$ cat src/rtl/rv32_writeback.sv
// RV32 write-back stage: registers the memory-stage result, aligns/extends load data, counts retirements; 1-cycle latency.
// stall_in holds every output, flush_in squashes the incoming instruction; RV32_WB_BYPASS_EN adds decode operand bypass flags.
module rv32_writeback #(
    parameter int unsigned INSTRET_WIDTH = 64
) (
    input  logic                     clk,
    input  logic                     reset_n,
    input  logic                     stall_in,
    input  logic                     flush_in,
    input  logic                     valid_in,
    input  logic [4:0]               rd_in,
    input  logic                     rd_write_in,
    input  logic [31:0]              result_in,
    input  logic                     mem_read_in,
    input  logic [1:0]               mem_width_in,
    input  logic                     mem_zero_extend_in,
    input  logic [1:0]               mem_addr_lo_in,
    input  logic [31:0]              mem_read_value_in,
`ifdef RV32_WB_BYPASS_EN
    input  logic [4:0]               rs1_in,
    input  logic [4:0]               rs2_in,
    output logic                     rs1_bypass_out,
    output logic                     rs2_bypass_out,
`endif
    output logic [4:0]               rd_out,
    output logic                     rd_writeback_out,
    output logic [31:0]              rd_value_out,
    output logic                     valid_out,
    output logic [INSTRET_WIDTH-1:0] instret_out
);

    logic [4:0]               rd_q, rd_d;
    logic                     wb_q, wb_d;
    logic [31:0]              value_q, value_d;
    logic                     valid_q, valid_d;
    logic [INSTRET_WIDTH-1:0] instret_q, instret_d;

    logic [7:0]  ld_byte;
    logic [15:0] ld_half;
    logic [31:0] load_value;
    logic        retire;

    always_comb begin
        ld_byte = mem_read_value_in[7:0];
        case (mem_addr_lo_in)
            2'd0:    ld_byte = mem_read_value_in[7:0];
            2'd1:    ld_byte = mem_read_value_in[15:8];
            2'd2:    ld_byte = mem_read_value_in[23:16];
            default: ld_byte = mem_read_value_in[31:24];
        endcase
    end

    // Halfword lane uses only addr[1]; misaligned halves never reach this stage.
    assign ld_half = mem_addr_lo_in[1] ? mem_read_value_in[31:16] : mem_read_value_in[15:0];

    always_comb begin
        load_value = mem_read_value_in;
        case (mem_width_in)
            2'b00:   load_value = {{24{~mem_zero_extend_in & ld_byte[7]}}, ld_byte};
            2'b01:   load_value = {{16{~mem_zero_extend_in & ld_half[15]}}, ld_half};
            default: load_value = mem_read_value_in;
        endcase
    end

    assign retire = valid_in & ~stall_in & ~flush_in;

    always_comb begin
        rd_d      = rd_q;
        wb_d      = wb_q;
        value_d   = value_q;
        valid_d   = valid_q;
        instret_d = instret_q + INSTRET_WIDTH'(retire);
        if (flush_in) begin
            valid_d = 1'b0;
            wb_d    = 1'b0;
        end else if (!stall_in) begin
            valid_d = valid_in;
            wb_d    = valid_in & rd_write_in & (rd_in != 5'd0);
            rd_d    = rd_in;
            value_d = mem_read_in ? load_value : result_in;
        end
    end

    always_ff @(posedge clk or negedge reset_n) begin
        if (!reset_n) begin
            rd_q      <= '0;
            wb_q      <= 1'b0;
            value_q   <= '0;
            valid_q   <= 1'b0;
            instret_q <= '0;
        end else begin
            rd_q      <= rd_d;
            wb_q      <= wb_d;
            value_q   <= value_d;
            valid_q   <= valid_d;
            instret_q <= instret_d;
        end
    end

    assign rd_out           = rd_q;
    assign rd_writeback_out = wb_q;
    assign rd_value_out     = value_q;
    assign valid_out        = valid_q;
    assign instret_out      = instret_q;

`ifdef RV32_WB_BYPASS_EN
    assign rs1_bypass_out = wb_q & (rs1_in == rd_q);
    assign rs2_bypass_out = wb_q & (rs2_in == rd_q);
`endif

endmodule

$ cat config.mk
export PLATFORM = ihp-sg13g2
export DESIGN_NAME = rv32_writeback
export DESIGN_NICKNAME = d
export VERILOG_FILES = /design/src/rtl/rv32_writeback.sv
export SDC_FILE = /design/constraint.sdc
export NUM_CORES = 1
export LEC_CHECK = 0
export BUFFER_PORTS_ARGS = -buffer_cell sg13g2_buf_4
export CAP_MARGIN = 30
export CORE_ASPECT_RATIO = 2
export CORE_MARGIN = 22
export CORE_UTILIZATION = 30
export DETAILED_ROUTE_END_ITERATION = 8
export GPL_TIMING_DRIVEN = 0
export MAX_ROUTING_LAYER = Metal4
export PLACE_DENSITY_LB_ADDON = 0.12
export SETUP_SLACK_MARGIN = 0.05
export SLEW_MARGIN = 20
export SYNTH_ARGS = -nofsm -noshare
export SYNTH_HDL_FRONTEND = slang
export SYNTH_SLANG_ARGS = --single-unit
$ cat constraint.sdc
create_clock -name clk -period 4.95 [get_ports clk]
set_clock_uncertainty 0.1 [all_clocks]
set_input_delay 1.485 -clock clk [delete_from_list [all_inputs] [get_ports clk]]
set_output_delay 1.485 -clock clk [all_outputs]
set_load 0.02 [all_outputs]
==> flow_summary.yaml, run 1 <==
logic_synthesis:
  ys_types: 32
  yosys_warnings: 1
  netlist.area_leader.share_pct: 53.1
  synth_cells: 531
  avgSynthCellArea_um2: 17.9
  synth_top_area_cell: "dfrbpq_1"
  netlist_area_mm2: 0.00950
  synthTopCellsByArea: "dfrbpq_1 53%, xnor2_1 6.6%, a22oi_1 5.1%"
  ys_ff_latch: 103
  synth_ff_type: "dfrbpq_1"
  synth.net_count: 612
  yosysSeqAreaShare_pct: 53.1
detailed_routing:
  viasPerCell: 6.35
  drcViolationCount: 0
  vias: 4950
  drtIter0Drc: 258
  post_drt_wl_per_cell_um: 36.3
  firstDrtPassIters: 4
  totalWireLength_mm: 28.3
  ant_nets: 0
sta:
  fin_crit_sh_pct: 64.8
  grt_setup_unrepaired: "false"
  layout_min_cycle_time_ns: 3.21
  hold_violations: 0
  worst_pin_slew_ns: 0.463
  setup_viol: 0
  maxSlewHeadroom_pct: 81.5
  whs_ns: 0.188
  timing.fmax_ghz: 0.312
  slew_viol_final: 0
  setup_tns_ns: 0
  drv_fanout: 1
power_and_ir_drop:
  peakVddDrop_uv: 3310
  p_leak_uw: 1.22
  power.density_mw_per_mm2: 168
critical_path:
  r2r_setup_slack_ns: 2.72
  endpoint_kind: "flop"
  critPathRequiredTime_ns: 5.03
  reg2reg_to: "instret_out[58]$_DFF_PN0_"
  critical_path_class: "in2reg"
  critPathLaunchType: "input port"
  crit_fanout: 8
  crit_arrival_ns: 3.29
  ff2ff_path_depth: 9
  r2r-start: "instret_out[13]$_DFF_PN0_"
cells_and_area:
  layout.nets: 854
  drive_gt1_share_pct: 27.8
  final_cells: 780
  multi_input_area_mm2: 0.00402
  n_antenna_cell: 0
  regArea_mm2: 0.00505
  final_util_pct: 42.3
  synthToLayoutAreaGrowth_pct: 39.2
  final_cell_mix: "182 x buf_4, 103 x dfrbpq_1, 63 x buf_1"
  final_common_cell: "buf_4"
  fillCellCount: 1919
floorplan:
  initial_utilization_pct: 30.4
  die-height_um: 296
  n_tap_cell: 0
  io_pins: 184
  die_area_mm2: 0.0502
  coreArea_mm2: 0.0313
  rows: 66
  fp.dieW_um: 170
global_route:
  use_metal2_pct: 19.0
  grt_max_degree: 17
  grt-ovfl-total: 0
  use_metal3_pct: 11.5
  grt_pass1_wl_mm: 40.7
  first_global_vias: 5120
  grtUsagemetal4_pct: 0.582
  grt_busiest_layer: "Metal2"
  grt.total_usage_pct: 10.5
  antenna_found_initial: 0
placed_design:
  place_hpwl_mm: 23.9
  gp_congestion: 0.732
  port_buffers: 180
  place_inst: 754
clock_tree:
  clock_path_buffers: 2
  clk_pin_slew_ns: 0.03
  h-tree-depth: 4
  cts_setup_buffers: 0
  cts_resized: 0
  clk_latency_ns: 0.30
  clock-sinks: 103
  cts-root-buf: "buf_8"
  cts-buffers-inserted: 17
  hold_buffers: 0
  cts_tree: "built"
worst_hold_path:
  hold_end: "instret_out[63]$_DFF_PN0_"
  hp-class: "reg2reg"
  hp-start: "instret_out[63]$_DFF_PN0_"
  min_path_cells: 1
flow_run:
  max_cap_viol_count: 0
outcome:
  violations: "max-fanout violations"
  status: "finished with violations"
-- routing by layer --
metal / wire length (um) / vias to the layer above / share of wire (%)
Metal4: 1820 / 0 / 6.4
Metal3: 12500 / 147 / 44
Metal1: - / 2456 / -
Metal2: 14000 / 2347 / 49
Metal5: 0 / - / 0
-- kinds of logic (layout without fill, tap and decap cells) --
| group | after synthesis | count (layout) | share of synthesized area [%] |
|---|---|---|---|
| AOI/OAI and AO/OA | 105 | 105 | 11.5 |
| DFF | 103 | 103 | 53.1 |
| xor gates and xnor gates | 64 | 64 | 9.78 |
| buffers and inverters | 59 | 308 | 4.60 |
| and+or+nand+nor | 186 | 186 | 18.1 |
| muxes | 14 | 14 | 2.88 |
-- registers in the layout, summed over array words and instances (netlist names) --
signal            cells
instret_out          64
rd_value_out         32
rd_out                5
rd_writeback_out      1
valid_out             1
-- layout make-up --
cell class | count | area share, %
clock buffer | 17 | 5.67
inverter | 28 | 1.15
multi-input combinational | 369 | 30.4
timing repair buffer | 223 | 22.1
sequential | 103 | 38.2
buffer | 31 | 2.15
clock inverter | 9 | 0.370
-- Yosys cell counts, types with 5 or more instances --
cell	count
a21o_1	7
a21oi_1	5
a221oi_1	6
a22oi_1	45
and2_1	13
and3_1	6
buf_1	20
buf_2	7
dfrbpq_1	103
inv_1	28
mux2_1	13
nand2_1	60
nand3_1	25
nand4_1	23
nor2_1	21
nor3_1	10
nor4_2	5
o21ai_1	42
xnor2_1	43
xor2_1	21
-- worst max-delay path, cell delays in order --
cell and delay [ns]:
buf_4 0.06, nor2_1 0.07, buf_4 0.11, buf_1 0.18
and3_1 0.15, buf_1 0.16, nand4_1 0.15, buf_4 0.13
buf_1 0.22, buf_8 0.15, buf_1 0.20, nor2_1 0.12
xor2_1 0.12
-- stage by stage --
stage | setup WS, ns | total power (uW) | area [um2]
2_1_floorplan | 2.29 | 1330 | 9500
3_3_place_gp | 2.01 | 1490 | 12100
3_5_place_dp | 1.41 | 1500 | 12400
4_1_cts | 1.74 | 2250 | 13200
5_1_grt | 1.59 | 2300 | 13200
6_report | 1.74 | 2230 | 13200
-- how the worst max path moves through the flow --
stage | from | depth (start not counted) | slack [ns] | endpoint
3_3_place_gp | valid_in | 8 | 2.01 | instret_out[37]$_DFF_PN0_
6_report | flush_in | 13 | 1.74 | instret_out[58]$_DFF_PN0_
5_1_grt | flush_in | 13 | 1.59 | instret_out[53]$_DFF_PN0_
3_5_place_dp | flush_in | 13 | 1.41 | instret_out[56]$_DFF_PN0_
2_1_floorplan | mem_addr_lo_in[1] | 8 | 2.29 | rd_value_out[20]$_DFFE_PN0P_
4_1_cts | flush_in | 13 | 1.74 | instret_out[44]$_DFF_PN0_
-- power breakdown --
part	switching, uW	internal [uW]
clock network	254	490
registers	30.6	1190
logic	132	129
total	417	1810
(Power assumes the default switching activity.)
==> inputs of run 2 (changes only) <==
Settings changed: ABC_AREA from default to 1.
Clock period 4.95 ns to 3.3 ns, I/O delays scaled along.
==> flow_summary.yaml, run 2 <==
logic_synthesis:
  yosys.cell_count.top_type: "dfrbpq_1"
  synth_top_area_cell: "dfrbpq_1"
  netlist.area_leader.share_pct: 53.1
  synth.net_count: 689
  yosys_warnings: 1
  synthTopCellsByArea: "dfrbpq_1 53%, a21oi_1 7.0%, o21ai_1 5.8%"
  synth_cells: 608
  avgSynthCellArea_um2: 15.6
  netlist_area_mm2: 0.00951
  yosysSeqAreaShare_pct: 53.1
  synth_ff_type: "dfrbpq_1"
  ys_ff_latch: 103
  ys_types: 26
  synth_common_cells: "103 x dfrbpq_1, 86 x inv_1, 73 x a21oi_1, 66 x nand2_1, 61 x o21ai_1"
worst_hold_path:
  hp-class: "reg2reg"
  hp-start: "instret_out[63]$_DFF_PN0_"
  hold_end: "instret_out[63]$_DFF_PN0_"
  min_path_cells: 1
clock_tree:
  cts-root-buf: "buf_8"
  cts-buffers-inserted: 17
  cts_resized: 0
  hold_buffers: 0
  cts_tree: "built"
  clock-sinks: 103
  clk_pin_slew_ns: 0.03
  clk_latency_ns: 0.30
  h-tree-depth: 4
  clock_path_buffers: 2
critical_path:
  crit_arrival_ns: 3.10
  r2r_setup_slack_ns: 1.15
  r2r-start: "instret_out[0]$_DFF_PN0_"
  critPathLaunchType: "input port"
  crit_top_cell: "nand4_1"
  critical_path_class: "in2reg"
  critPathRequiredTime_ns: 3.38
  crit_fanout: 8
  reg2reg_to: "instret_out[63]$_DFF_PN0_"
  ff2ff_path_depth: 13
  cp_slowest_cell: "nand4_1"
  endpoint_kind: "flop"
  max_stage_delay_ns: 0.19
  path_cells: "buf_4 -> nor2_2 -> buf_8 -> buf_1 -> nand4_1 -> buf_2 -> nor3_2 -> nand4_1 -> buf_4 -> nor2_1 -> inv_2 -> nor2_2 -> nand4_1 -> nor3_2 -> buf_8 -> nand4_1 -> xnor2_1"
floorplan:
  fp.dieW_um: 170
  io_pins: 184
  die_area_mm2: 0.0502
  coreArea_mm2: 0.0314
  n_tap_cell: 0
  initial_utilization_pct: 30.3
  rows: 66
  die-height_um: 296
detailed_routing:
  drtIter0Drc: 245
  viasPerCell: 5.92
  firstDrtPassIters: 4
  vias: 5136
  drcViolationCount: 0
  post_drt_wl_per_cell_um: 32.3
  ant_nets: 0
  totalWireLength_mm: 28.0
placed_design:
  port_buffers: 181
  post-place-ws_ns: -0.466
  gp_congestion: 0.729
  place_hpwl_mm: 24.0
  place_inst: 830
  place_area_mm2: 0.0124
cells_and_area:
  layout.nets: 942
  final_cells: 868
  design_area_mm2: 0.0133
  synthToLayoutAreaGrowth_pct: 40.3
  largest_register_ff_count: 64
  final_cell_mix: "182 x buf_4, 103 x dfrbpq_1, 95 x inv_1"
  n_antenna_cell: 0
  drive_gt1_share_pct: 24.3
  final_common_cell: "buf_4"
  fillCellCount: 1965
sta:
  timing.fmax_ghz: 0.331
  grt_setup_unrepaired: "false"
  slew_viol_final: 0
  maxSlewHeadroom_pct: 86.6
  setup_ws_ns: 0.281
  hold_violations: 0
  drv_fanout: 1
  fin_crit_sh_pct: 91.5
  layout_min_cycle_time_ns: 3.02
  setup_viol: 0
  worst_pin_slew_ns: 0.336
global_route:
  grt_pass1_wl_mm: 40.8
  grt_max_degree: 17
  grt-ovfl-total: 0
  first_global_vias: 5352
  grt.total_usage_pct: 10.4
  antenna_found_initial: 0
outcome:
  violations: "max-fanout violations"
  status: "finished with violations"
power_and_ir_drop:
  power.density_mw_per_mm2: 255
  p_leak_uw: 1.21
  power.total_uw: 3410
  peakVddDrop_uv: 6450
flow_run:
  max_cap_viol_count: 0
[run 2: changes by cell type in the layout (fill, tap and decap cells not counted), sizes merged, moves of 10 or more]
cell,delta
inv,+59
o21ai,+19
nand4,-11
nor2,+12
a21oi,+68
xor2,-11
nand2b,+13
and2,-10
mux2,-10
a22oi,-26
[run 2: worst max-delay path by stage]
stage / cells past startpoint / slack, ns / to / start
final: 17 / 0.28 / instret_out[63]$_DFF_PN0_ / flush_in
after detailed placement: 15 / -0.47 / instret_out[60]$_DFF_PN0_ / flush_in
after floorplan: 13 / 0.48 / instret_out[61]$_DFF_PN0_ / flush_in
after global placement: 14 / -0.22 / instret_out[60]$_DFF_PN0_ / flush_in
after global routing: 17 / 0.05 / instret_out[53]$_DFF_PN0_ / flush_in
after CTS: 16 / 0.17 / instret_out[60]$_DFF_PN0_ / flush_in
[run 2: cell families (layout without fill, tap and decap cells)]
kind of cell	Yosys count	after routing	share of synthesized area, %
AOI/OAI and AO/OA	154	154	15.1
xor gates and xnor gates	45	45	6.87
buffers and inverters	113	373	7.23
DFF	103	103	53.1
muxes	3	3	0.573
and+or+nand+nor	190	190	17.1
[run 2: per-stage QoR]
stage | setup TNS (ns) | hold WS (ns) | utilization [%]
finish | 0 | 0.185 | 42.5
global route | 0 | 0.203 | 42.5
CTS | 0 | 0.193 | 42.3
detailed placement | -6.59 | 0.179 | 39.6
global placement | -1.65 | 0.177 | 38.7
floorplan | 0 | 0.220 | -
[run 2: cell type report]
class	count	area, um2	area share [%]
inverter	87	475	3.56
multi-input combinational	392	3770	28.3
buffer	26	212	1.59
clock buffer	17	749	5.62
clock inverter	9	49.0	0.367
sequential	103	5050	37.8
timing repair buffer	234	3030	22.7
[run 2: report_power, final]
group | internal [uW] | switching (uW) | total (uW)
Sequential | 1790 | 47.0 | 1840
Combinational | 211 | 242 | 454
Clock | 734 | 378 | 1110
Total | 2740 | 667 | 3410
[run 2: critical path: cells and delay by family]
| kind | cells | cell delay (ns) |
|---|---|---|
| buffers and inverters | 7 | 0.74 |
| xor gates and xnor gates | 1 | 0.12 |
| and+or+nand+nor | 9 | 1.25 |
[run 2: what timing repair did]
action,4_1_cts,5_1_grt
setup endpoints to repair,13,13
setup buffers,6,6
endpoints found under the hold margin,0,0
gates cloned,0,0
pin swaps,3,3
[run 2: routing by layer]
layer   global-route usage, %  vias up  wire (um)
Metal5                      -        -          0
Metal4                   1.05        0       1910
Metal3                   12.1      168      12900
Metal2                   17.7     2367      13200
Metal1                      -     2601          -
